## src/rtl/dino_audio_pkg.sv

```systemverilog
// Shared constants for the game audio path: melody ROMs, sequencer FSM encodings
// and the pitch-scaling helper.
package dino_audio_pkg;

   localparam int NOTE_COUNT = 4;

   // Raw half-period (clock cycles) per note; 0 marks a rest.
   localparam logic [15:0] HALF_PERIOD [NOTE_COUNT] = '{16'd28409, 16'd21276, 16'd0, 16'd14204};
   localparam logic [7:0]  DUR_UNITS   [NOTE_COUNT] = '{8'd6, 8'd6, 8'd2, 8'd12};

   localparam logic [1:0] ST_IDLE = 2'd0;
   localparam logic [1:0] ST_PLAY = 2'd1;
   localparam logic [1:0] ST_GAP  = 2'd2;

   // Pitch-shifted half-period; a real note never collapses into a rest.
   function automatic logic [15:0] scaled_half(input logic [15:0] raw, input int unsigned shift);
      logic [15:0] s;
      s = raw >> shift;
      if (raw != 16'd0 && s == 16'd0) s = 16'd1;
      return s;
   endfunction

endpackage

```

## src/rtl/tone_divider.sv

```systemverilog
// Half-period down-counter producing a square-wave phase; a zero period is a rest
// and holds the phase low.
module tone_divider #(
   parameter int DIV_W = 16
) (
   input  logic             clk,
   input  logic             rst_n,
   input  logic             load,
   input  logic             enable,
   input  logic [DIV_W-1:0] half,
   output logic             phase_next
);

   logic [DIV_W-1:0] count, count_next;
   logic [DIV_W-1:0] period, period_next;
   logic             phase;

   // NOTE: every comb output gets a default first so no path infers a latch.
   always_comb begin
      count_next  = count;
      period_next = period;
      phase_next  = phase;
      if (load) begin
         period_next = half;
         count_next  = (half == '0) ? '0 : half - 1'b1;
         phase_next  = 1'b0;
      end else if (enable && period != '0) begin
         if (count == '0) begin
            count_next = period - 1'b1;
            phase_next = ~phase;
         end else begin
            count_next = count - 1'b1;
         end
      end
   end

   // NOTE: state registers use non-blocking assignments so all flops update together.
   always_ff @(posedge clk or negedge rst_n) begin
      if (!rst_n) begin
         count  <= '0;
         period <= '0;
         phase  <= 1'b0;
      end else begin
         count  <= count_next;
         period <= period_next;
         phase  <= phase_next;
      end
   end

endmodule

```

## src/rtl/melody_sequencer.sv

```systemverilog
// Triggered chime player: plays the package melody as a square wave, each note
// followed by a silent gap. Optional restart-on-trigger: MELODY_RETRIGGER_EN.
module melody_sequencer #(
   parameter int DIV_W       = 16,
   parameter int DUR_W       = 24,
   parameter int DUR_SHIFT   = 16,
   parameter int PITCH_SHIFT = 0,
   parameter int GAP_CYCLES  = 4096
) (
   input  logic clk,
   input  logic rst_n,
   input  logic trigger,
   input  logic mute,
   output logic wave_out,
   output logic busy,
   output logic done
);
   import dino_audio_pkg::*;

   localparam int IDX_W = (NOTE_COUNT > 1) ? $clog2(NOTE_COUNT) : 1;

`ifdef MELODY_RETRIGGER_EN
   localparam bit RETRIGGER = 1'b1;
`else
   localparam bit RETRIGGER = 1'b0;
`endif

   logic [DIV_W-1:0] half_tab [NOTE_COUNT];
   logic [DUR_W-1:0] dur_tab  [NOTE_COUNT];

   for (genvar i = 0; i < NOTE_COUNT; i++) begin : g_tab
      localparam longint unsigned DUR_FULL = 64'(DUR_UNITS[i]) << DUR_SHIFT;
      if (DUR_FULL == 0 || DUR_FULL >= (64'd1 << DUR_W)) begin : g_dur_bad
         $error("melody_sequencer: note duration does not fit DUR_W");
      end
      assign half_tab[i] = DIV_W'(scaled_half(HALF_PERIOD[i], PITCH_SHIFT));
      assign dur_tab[i]  = DUR_W'(DUR_FULL);
   end

   if (GAP_CYCLES < 1 || longint'(GAP_CYCLES) >= (64'd1 << DUR_W)) begin : g_gap_bad
      $error("melody_sequencer: GAP_CYCLES out of range");
   end

   logic [1:0]       state, state_next;
   logic [IDX_W-1:0] note_idx, idx_next;
   logic [DUR_W-1:0] dur_cnt, dur_next;
   logic             done_next;
   logic             load, enable, phase_next;

   always_comb begin
      state_next = state;
      idx_next   = note_idx;
      dur_next   = dur_cnt;
      done_next  = 1'b0;
      load       = 1'b0;
      case (state)
         ST_IDLE: if (trigger) begin
            state_next = ST_PLAY;
            idx_next   = '0;
            dur_next   = dur_tab[0] - 1'b1;
            load       = 1'b1;
         end
         ST_PLAY: if (dur_cnt == '0) begin
            state_next = ST_GAP;
            dur_next   = DUR_W'(GAP_CYCLES - 1);
         end else begin
            dur_next = dur_cnt - 1'b1;
         end
         ST_GAP: if (dur_cnt == '0) begin
            if (note_idx == IDX_W'(NOTE_COUNT - 1)) begin
               state_next = ST_IDLE;
               done_next  = 1'b1;
            end else begin
               state_next = ST_PLAY;
               idx_next   = note_idx + 1'b1;
               dur_next   = dur_tab[idx_next] - 1'b1;
               load       = 1'b1;
            end
         end else begin
            dur_next = dur_cnt - 1'b1;
         end
         default: state_next = ST_IDLE;
      endcase
      // A restart overrides the normal transition, including a pending done.
      if (RETRIGGER && trigger && state != ST_IDLE) begin
         state_next = ST_PLAY;
         idx_next   = '0;
         dur_next   = dur_tab[0] - 1'b1;
         done_next  = 1'b0;
         load       = 1'b1;
      end
   end

   assign enable = (state == ST_PLAY) && (state_next == ST_PLAY) && !load;

   tone_divider #(.DIV_W(DIV_W)) u_tone (
      .clk        (clk),
      .rst_n      (rst_n),
      .load       (load),
      .enable     (enable),
      .half       (half_tab[idx_next]),
      .phase_next (phase_next)
   );

   always_ff @(posedge clk or negedge rst_n) begin
      if (!rst_n) begin
         state    <= ST_IDLE;
         note_idx <= '0;
         dur_cnt  <= '0;
         wave_out <= 1'b0;
         busy     <= 1'b0;
         done     <= 1'b0;
      end else begin
         state    <= state_next;
         note_idx <= idx_next;
         dur_cnt  <= dur_next;
         wave_out <= (state_next == ST_PLAY) && phase_next && !mute;
         busy     <= (state_next != ST_IDLE);
         done     <= done_next;
      end
   end

endmodule

```

## config.mk

```make
export PLATFORM = ihp-sg13g2
export DESIGN_NAME = melody_sequencer
export DESIGN_NICKNAME = d
export VERILOG_FILES = /design/src/rtl/dino_audio_pkg.sv /design/src/rtl/tone_divider.sv /design/src/rtl/melody_sequencer.sv
export SDC_FILE = /design/constraint.sdc
export NUM_CORES = 1
export LEC_CHECK = 0
export ABC_AREA = 1
export BUFFER_PORTS_ARGS = -buffer_cell sg13g2_buf_2
export CAP_MARGIN = 20
export CORE_ASPECT_RATIO = 1.4
export CORE_MARGIN = 20
export CORE_UTILIZATION = 35
export DETAILED_ROUTE_END_ITERATION = 6
export SLEW_MARGIN = 25
export SYNTH_ARGS = -nofsm -noshare
export SYNTH_HDL_FRONTEND = slang
export SYNTH_SLANG_ARGS = --single-unit
```

## constraint.sdc

```tcl
create_clock -name clk -period 4.8 [get_ports clk]
set_input_delay 0.96 -clock clk [delete_from_list [all_inputs] [get_ports clk]]
set_output_delay 0.96 -clock clk [all_outputs]
set_load 0.03 [all_outputs]
```

==> flow_metrics.tcl, run 1 <==
set metrics [dict create \
    grt_use_total_pct 4.80 \
    initial_core_util_pct 35.9 \
    fmax_mhz 362 \
    startpoint_type "flip-flop" \
    ios 7 \
    cp.depth 16 \
    drive_above_1_share_pct 6.13 \
    clkSinkCount 53 \
    cap_violations 0 \
    fp.dieH_microns 187 \
    yosysTopAreaCell "dfrbpq_1" \
    wl_microns 9040 \
    cts_root_buf "buf_8" \
    tns_ns 0 \
    ys_seq_elements 53 \
    syn_area_sq_um 5400 \
    fp.dieArea_sq_um 27100 \
    path_clk_slew_ns 0.03 \
    slowest_delay_ns 0.28 \
    final_common_cell "nand2_1" \
    firstDrtPassIters 4 \
    cts_buffers 9 \
    multi_input_area_sq_um 2420 \
    cts.path.max_buffers 2 \
    nWellTaps 0 \
    crit_path_max_fanout 8 \
    postCtsHoldBufs 0 \
    final_nets 411 \
    area_delta_synth_final_pct 5.84 \
    hold_path.startpoint "dur_cnt[9]" \
    crit_chain "nor2_2 > nand4_1 > nor3_2 > nand4_1 > nor3_2 > nand4_1 > nor3_2 > nand4_1 > nand2_2 > inv_4 > nand2_2 > nor2_2 > buf_1 > buf_1 > buf_1 > o21ai_1" \
    yosysTopAreaCellShare_pct 48.1 \
    synth_warnings 1 \
    place_congestion 0.475 \
    regToRegStartpoint "dur_cnt[1]" \
    hpwl_microns 7060 \
    cpMostUsedCell "nand4_1" \
    ys.flop_type "dfrbpq_1" \
    worst_slew_pin_slew_ns 0.354 \
    cp_data_arrival_time_ns 2.81 \
    total_power_mw 0.824 \
    peakVddDrop_uv 1430 \
    hold_path_depth 2 \
    antenna_found_initial 0 \
    n_antenna_cell 0 \
    endpoint_kind "flip-flop" \
    cts_setup_buffers 0 \
    p_leak_nw 600 \
    syn_inst 378 \
    dieWidth_microns 145 \
    overflow 0 \
    finalCritPeriodShare_pct 57.6 \
    drv_fanout 0 \
    yosysSeqAreaShare_pct 48.1 \
    min_path_type "flip-flop to flip-flop" \
    clk_latency_ns 0.17 \
    seq_area_sq_um 2600 \
    report.final.hold_viol_count 0 \
    port_buffers 6 \
    drt_first_iter_violations 192 \
    min_period_ns 2.77 \
    grt_pass1_wl_microns 14800 \
    syn-num-nets 382 \
    layout_common_cells "nand2_1, dfrbpq_1, inv_1, nor2_1, o21ai_1" \
    fillers 985 \
    synth_cell_types 24 \
    syn_area_per_cell_sq_um 14.3 \
    crit_start "dur_cnt[1]" \
    post_cts_resized 0 \
    drc 0 \
    fin_skew_ns 0.00417 \
    outcome "finished, final reports clean" \
    num_rows 38 \
    rr_worst_depth 16 \
    htree_num_levels 3 \
    cts_tree "built" \
    report.final.slew_viol_count 0 \
    grt_setup_unrepaired "no" \
    cp.required_ns 4.85 \
    p_per_area_nw_per_um2 144 \
    coreArea_sq_um 15000 \
    vias 2525 \
    grt_pass1_vias 2433 \
    grt_max_degree 9 \
    wl_per_cell_microns 22.1 \
    critical_path_class "flip-flop to flip-flop" \
    critPathBufInv 4 \
    synth_area_leaders "dfrbpq_1, nand2_1, nor2_1" \
    setup_viol 0 \
    crit_family "simple AND/OR/NAND/NOR gates" \
    drtAntennaViolNets 0 \
    crit_path_top_delay_cell "nand4_1" \
    relSlewSlack_pct 85.9 \
    via_per_inst 6.19 \
]
==> registers in the layout (all words and copies together), names as in the netlist <==
signal / count
u_tone.phase: 1
u_tone.period: 5
note_idx: 2
dur_cnt: 24
wave_out: 1
done: 1
busy: 1
u_tone.count: 16
state: 2
==> where the power goes <==
group	internal, mW	total [mW]	switching (mW)
Clock	0.140	0.247	0.106
Sequential	0.570	0.570	0
Combinational	0.00160	0.00768	0.00603
Total	0.712	0.824	0.112
==> area by class of cell <==
| class | instances | share of cell area (%) |
|---|---|---|
| Sequential cell | 53 | 45.4 |
| Multi-Input combinational cell | 267 | 42.3 |
| Inverter | 50 | 4.85 |
| Clock buffer | 9 | 3.71 |
| Timing Repair Buffer | 26 | 3.49 |
| Clock inverter | 3 | 0.286 |
==> logic make-up after synthesis <==
group                     after synthesis  share of synthesized area, %
and+or+nand+nor                       169                          25.3
DFF                                    53                          48.1
xor gates and xnor gates               20                          5.37
buffers and inverters                  58                          7.22
AOI/OAI and AO/OA                      78                          14.1
==> worst reg2reg max path, stage by stage, from the launching register on <==
cell	delay, ns
dfrbpq_1	0.20
nor2_2	0.09
nand4_1	0.20
nor3_2	0.16
nand4_1	0.23
nor3_2	0.12
nand4_1	0.24
nor3_2	0.22
nand4_1	0.28
nand2_2	0.18
inv_4	0.07
nand2_2	0.04
nor2_2	0.06
buf_1	0.13
buf_1	0.16
buf_1	0.15
o21ai_1	0.10
==> final timing paths <==
| check | endpoint | slack (ns) |
|---|---|---|
| max reg2reg | dur_cnt[0] | 2.03 |
| max | dur_cnt[0] | 2.03 |
| min in group asynchronous | dur_cnt[5] | 1.00 |
| min | dur_cnt[9] | 0.30 |
| min reg2reg | dur_cnt[9] | 0.30 |
| max in group asynchronous | u_tone.count[2] | 3.15 |
==> layer usage <==
layer   global-route usage (%)  vias to the layer above  wire length (microns)
Metal5                       0                        -                      0
Metal2                    13.8                     1126                   5170
Metal3                    6.45                       71                   3460
Metal1                       -                     1328                      -
Metal4                  0.0531                        0                    405
==> cell usage after synthesis (5+ instances only) <==
cell,number
a22oi_1,11
dfrbpq_1,53
xnor2_1,15
xor2_1,5
nand2_1,68
a21oi_1,20
nand3_1,18
nor3_1,7
nand4_1,6
inv_1,49
a21o_1,9
nor2_1,51
o21ai_1,38
==> stage by stage <==
| step | setup slack [ns] | hold slack [ns] | util (%) | cell area, sq um | cells |
|---|---|---|---|---|---|
| after floorplan | 2.68 | 0.271 | - | 5400 | 378 |
| after global placement | 2.12 | 0.286 | 36.5 | 5490 | 396 |
| after detailed placement | 2.04 | 0.292 | 36.5 | 5490 | 396 |
| after CTS | 2.02 | 0.301 | 38.0 | 5720 | 408 |
| after global routing | 1.62 | 0.314 | 38.0 | 5720 | 408 |
| final | 2.03 | 0.296 | 38.0 | 5720 | 408 |
(Power assumes the default switching activity.)
==> run 2, diff against run 1 <==
Clock period 4.8 ns to 2.8 ns, I/O delays scaled along.
==> run 2 against run 1 <==
Sequential share of layout area fell by 0.55 points. Register-to-register slack got worse by 1.8 ns. Cell count is 2.0% higher. Cell area increased by 1.2%. Worst hold slack worse by 0.0044 ns. Sequential power rose by 72%. First-iteration DRC count decreased by 13%. Clock-buffer cell count did not move. Clock skew barely moved. Critical path type unchanged.
==> flow_metrics.tcl, run 2 (synthesis gave the netlist of run 1 again) <==
set metrics [dict create \
    drt_first_iter_violations 167 \
    endpoint_kind "flip-flop" \
    final_nets 419 \
    finalCritPeriodShare_pct 90.8 \
    p_sw_mw 0.188 \
    setup_viol 0 \
    total_power_mw 1.41 \
    worst_slew_pin_slew_ns 0.308 \
    fmax_mhz 393 \
    slowest_delay_ns 0.29 \
    nWellTaps 0 \
    final_common_cell "nand2_1" \
    critPathBufInv 0 \
    report.final.slew_viol_count 0 \
    via_per_inst 6.34 \
    coreArea_sq_um 15000 \
    cts.path.max_buffers 2 \
    drtAntennaViolNets 0 \
    grt_use_total_pct 4.84 \
    crit_path_top_delay_cell "nor3_1" \
    vias 2636 \
    critical_path_class "flip-flop to flip-flop" \
    port_buffers 6 \
    overflow 0 \
    path_clk_slew_ns 0.03 \
    ios 7 \
    dieWidth_microns 145 \
    grt_pass1_wl_microns 14700 \
    crit_chain "nor2_1 > nand2_1 > nor2_1 > nand3_1 > nand3_1 > nor3_1 > nand3_1 > nor3_1 > nand3_1 > nor3_1 > nand3_1 > nor2_1 > nand3_1 > nand2_1 > nor2_1" \
    grt_pass1_vias 2473 \
    pre_cts_ws_ns 0.153 \
    clockPowerShare_pct 29.7 \
    wl_per_cell_microns 22.1 \
    largest_reg_flops 24 \
    instances_no_fill 416 \
    p_per_area_nw_per_um2 243 \
    antenna_found_initial 0 \
    drive_above_1_share_pct 6.73 \
    top_layer "Metal5" \
    drc 0 \
    fin_skew_ns 0.00422 \
    cts_buffers 9 \
    fp.dieArea_sq_um 27100 \
    htree_num_levels 3 \
    setup_ws_ns 0.257 \
    p_leak_nw 596 \
    initial_core_util_pct 35.9 \
    drv_fanout 0 \
    grt_setup_unrepaired "no" \
    area_delta_synth_final_pct 7.15 \
    largestRegisters "dur_cnt x24, u_tone.count x16, u_tone.period x5" \
    cts_tree "built" \
    wl_metal2_microns 5160 \
    wl_metal3_microns 3560 \
    seq_power_share_pct 69.4 \
    hpwl_microns 7100 \
    relSlewSlack_pct 87.7 \
    wl_microns 9190 \
    cp.required_ns 2.86 \
    fp.dieH_microns 187 \
    postCtsHoldBufs 0 \
    clkSinkCount 53 \
    min_period_ns 2.54 \
    tns_ns 0 \
    num_rows 38 \
    cpMostUsedCell "nand3_1" \
    outcome "finished, final reports clean" \
    switching_share_pct 13.4 \
    peakVddDrop_uv 2430 \
    hold_slack_ns 0.292 \
    clk_latency_ns 0.18 \
    grt_max_degree 9 \
    top_register "dur_cnt" \
    place_congestion 0.472 \
    pwr-share-comb_pct 0.9 \
    layout_common_cells "nand2_1, dfrbpq_1, inv_1, nor2_1, o21ai_1" \
    wl_metal4_microns 466 \
    place_inst 397 \
    firstDrtPassIters 4 \
    cts_root_buf "buf_8" \
    min_path_type "flip-flop to flip-flop" \
    crit_family "simple AND/OR/NAND/NOR gates" \
    n_antenna_cell 0 \
    cp_data_arrival_time_ns 2.60 \
    startpoint_type "flip-flop" \
    report.final.hold_viol_count 0 \
    crit_path_max_fanout 5 \
    intPower_mw 1.22 \
    cap_violations 0 \
]
-- run 2: changes by cell type in the layout (fill, tap and decap cells not counted) --
cell    change
nor2_1      -1
buf_2       +1
nor2_2      +1
buf_4       +1
buf_1       +6
-- run 2: layout make-up --
type	count	area [sq um]
repair buffers	34	267
flip-flops and latches	53	2600
clock inverters	3	16.3
inverters	50	278
fillers	974	9240
clock buffers	9	212
multi-input cells	267	2420
-- run 2: per-layer routing --
layer | global-route usage, % | up-vias
Metal1 | - | 1350
Metal2 | 13.7 | 1184
Metal3 | 6.64 | 100
Metal4 | 0 | 2
Metal5 | 0 | -
-- run 2: final timing paths --
path                                  from          endpoint  slack [ns]  depth (start not counted)
setup / recovery           u_tone.count[6]  u_tone.count[15]        0.26                         15
hold / removal                  dur_cnt[7]        dur_cnt[7]        0.29                          2
setup reg to reg           u_tone.count[6]  u_tone.count[15]        0.26                         15
hold reg to reg                 dur_cnt[7]        dur_cnt[7]        0.29                          2
max in group asynchronous            rst_n       dur_cnt[16]        1.65                          3
min in group asynchronous            rst_n   u_tone.count[2]        0.60                          1
-- run 2: what timing repair did --
action	4_1_cts	5_1_grt
endpoints found under the setup margin	0	16
resized for setup	0	1
setup buffers	0	7
-- run 2: power by group through the flow --
stage	registers [mW]	logic, mW	clock network, mW
6_report	0.978	0.0130	0.418
2_1_floorplan	0.987	0.0000370	0
3_3_place_gp	0.986	0.0132	0
4_1_cts	0.977	0.0135	0.431
5_1_grt	0.977	0.0144	0.458
3_5_place_dp	0.986	0.0133	0
-- run 2: worst register-to-register path, delay by kind of cell, from the launching register on --
kind | cells | stage delay [ns]
flip-flops | 1 | 0.22
AND/OR/NAND/NOR | 15 | 2.21
-- run 2: through the flow --
stage	area (sq um)	utilization, %
2_1_floorplan	5400	-
3_3_place_gp	5500	36.6
3_5_place_dp	5500	36.6
4_1_cts	5730	38.1
5_1_grt	5790	38.5
6_report	5790	38.5
==> run 3, diff against run 2 <==
Settings changed: CELL_PAD_IN_SITES_DETAIL_PLACEMENT set to 1, CELL_PAD_IN_SITES_GLOBAL_PLACEMENT set to 1, PLACE_DENSITY_LB_ADDON set to 0.1.
==> run 3 against run 2 <==
Fmax grew 2.5%. Clock skew decreased by 0.00063 ns. Clock power grew 4%. First-iteration DRC count decreased by 33%. Power up 1.2%. Sequential share of layout area is 0.11 points lower. Highest routed layer is now Metal4.
==> flow_metrics.tcl, run 3 (synthesis gave the netlist of run 1 again) <==
set metrics [dict create \
    outcome "finished, final reports clean" \
    hpwl_microns 8270 \
    finalCritPeriodShare_pct 88.6 \
    relSlewSlack_pct 88.2 \
    cts_tree "built" \
    tns_ns 0 \
    wl_microns 10700 \
    grt_pass1_wl_microns 17100 \
    fp.dieArea_sq_um 27100 \
    grt_max_degree 9 \
    dieWidth_microns 145 \
    cts.path.max_buffers 2 \
    drt_first_iter_violations 112 \
    wl_metal2_microns 6690 \
    coreArea_sq_um 15000 \
    crit_chain "nor2_1 > nand2_1 > nor2_1 > nand3_1 > nand3_1 > nor3_1 > nand3_1 > nor3_1 > nand3_1 > nor3_1 > nand3_1 > nor2_1 > nand3_1 > nand2_1 > nor2_1" \
    critical_path_class "flip-flop to flip-flop" \
    clkSinkCount 53 \
    regToRegSetupSlack_ns 0.32 \
    drc 0 \
    fin_skew_ns 0.00359 \
    htree_num_levels 3 \
    largest_reg_flops 24 \
    grt_use_total_pct 5.74 \
    critPathBufInv 0 \
    antenna_found_initial 0 \
    endpoint_kind "flip-flop" \
    area_delta_synth_final_pct 7.42 \
    port_buffers 6 \
    postCtsHoldBufs 0 \
    vias 2548 \
    n_antenna_cell 0 \
    drtAntennaViolNets 0 \
    min_path_type "flip-flop to flip-flop" \
    cp.required_ns 2.87 \
    crit_path_top_delay_cell "nor3_1" \
    report.final.hold_viol_count 0 \
    report.final.slew_viol_count 0 \
    layout_common_cells "nand2_1, dfrbpq_1, inv_1, nor2_1, o21ai_1" \
    worst_slew_pin_slew_ns 0.296 \
    instances_no_fill 418 \
    path_clk_slew_ns 0.03 \
    via_per_inst 6.10 \
    place_congestion 0.485 \
    firstDrtPassIters 4 \
    initial_core_util_pct 35.9 \
    clk_latency_ns 0.18 \
    cts_root_buf "buf_8" \
    grt_setup_unrepaired "no" \
    cp_data_arrival_time_ns 2.55 \
    top_register "dur_cnt" \
    crit_path_max_fanout 4 \
    setup_viol 0 \
    ios 7 \
    nWellTaps 0 \
    cpMostUsedCell "nand3_1" \
    drv_fanout 0 \
    final_nets 421 \
    peakVddDrop_uv 1750 \
    wl_per_cell_microns 25.5 \
    grt_pass1_vias 2612 \
    startpoint_type "flip-flop" \
    top_layer "Metal4" \
    final_common_cell "nand2_1" \
    p_leak_nw 563 \
    overflow 0 \
    cts_buffers 9 \
    cap_violations 0 \
    wl_metal4_microns 134 \
    largestRegisters "dur_cnt x24, u_tone.count x16, u_tone.period x5" \
    drive_above_1_share_pct 6.70 \
    fmax_mhz 403 \
    wl_metal3_microns 3860 \
    slowest_delay_ns 0.27 \
    num_rows 38 \
    fp.dieH_microns 187 \
    place_inst 400 \
    min_period_ns 2.48 \
    crit_family "simple AND/OR/NAND/NOR gates" \
    p_per_area_nw_per_um2 245 \
    hold_slack_ns 0.292 \
    fillers 1099 \
]
run 3: changes by cell type in the layout (fill, tap and decap cells not counted):
cell,previous run,this run
buf_1,26,28
run 3: power by group:
part | internal (mW) | total [mW] | switching [mW]
combinational | 0.00254 | 0.0135 | 0.0110
clock | 0.240 | 0.434 | 0.194
sequential | 0.977 | 0.977 | 0
run 3: worst paths after layout:
check,depth (start not counted),endpoint,startpoint
worst max-delay path,15,u_tone.count[15],u_tone.count[0]
min in group asynchronous,1,u_tone.count[1],rst_n
worst min-delay path,2,dur_cnt[4],dur_cnt[4]
worst max register to register,15,u_tone.count[15],u_tone.count[0]
worst min register to register,2,dur_cnt[4],dur_cnt[4]
max in group asynchronous,3,dur_cnt[23],rst_n
run 3: timing repair:
action	4_1_cts	5_1_grt
setup buffers	0	6
endpoints found under the setup margin	0	23
gates resized for setup	0	1
run 3: per-layer routing:
metal | global-route usage (%) | vias up
Metal5 | 0 | -
Metal4 | 0 | 0
Metal3 | 7.21 | 24
Metal2 | 17.2 | 1167
Metal1 | - | 1357
run 3: final cells by class:
class,instances,area (sq um),share of cell area (%)
Sequential cell,53,2600,44.7
Multi-Input combinational cell,267,2420,41.7
Timing Repair Buffer,36,281,4.85
Inverter,50,278,4.78
Clock buffer,9,212,3.66
Clock inverter,3,16.3,0.281
run 3: stage by stage:
stage	cell area, sq um	utilization [%]	setup slack [ns]	power [mW]
after global placement	5520	36.7	0.268	1.00
final	5800	38.6	0.319	1.42
after floorplan	5400	-	0.680	0.987
after CTS	5750	38.2	0.209	1.44
after global routing	5800	38.6	0.0389	1.47
after detailed placement	5520	36.7	0.227	1.00
run 3: worst register-to-register path: stages, from the launching register on:
cell	delay (ns)
dfrbpq_1	0.22
nor2_1	0.06
nand2_1	0.05
nor2_1	0.08
nand3_1	0.09
nand3_1	0.21
nor3_1	0.26
nand3_1	0.21
nor3_1	0.27
nand3_1	0.23
nor3_1	0.21
nand3_1	0.18
nor2_1	0.13
nand3_1	0.10
nand2_1	0.05
nor2_1	0.04
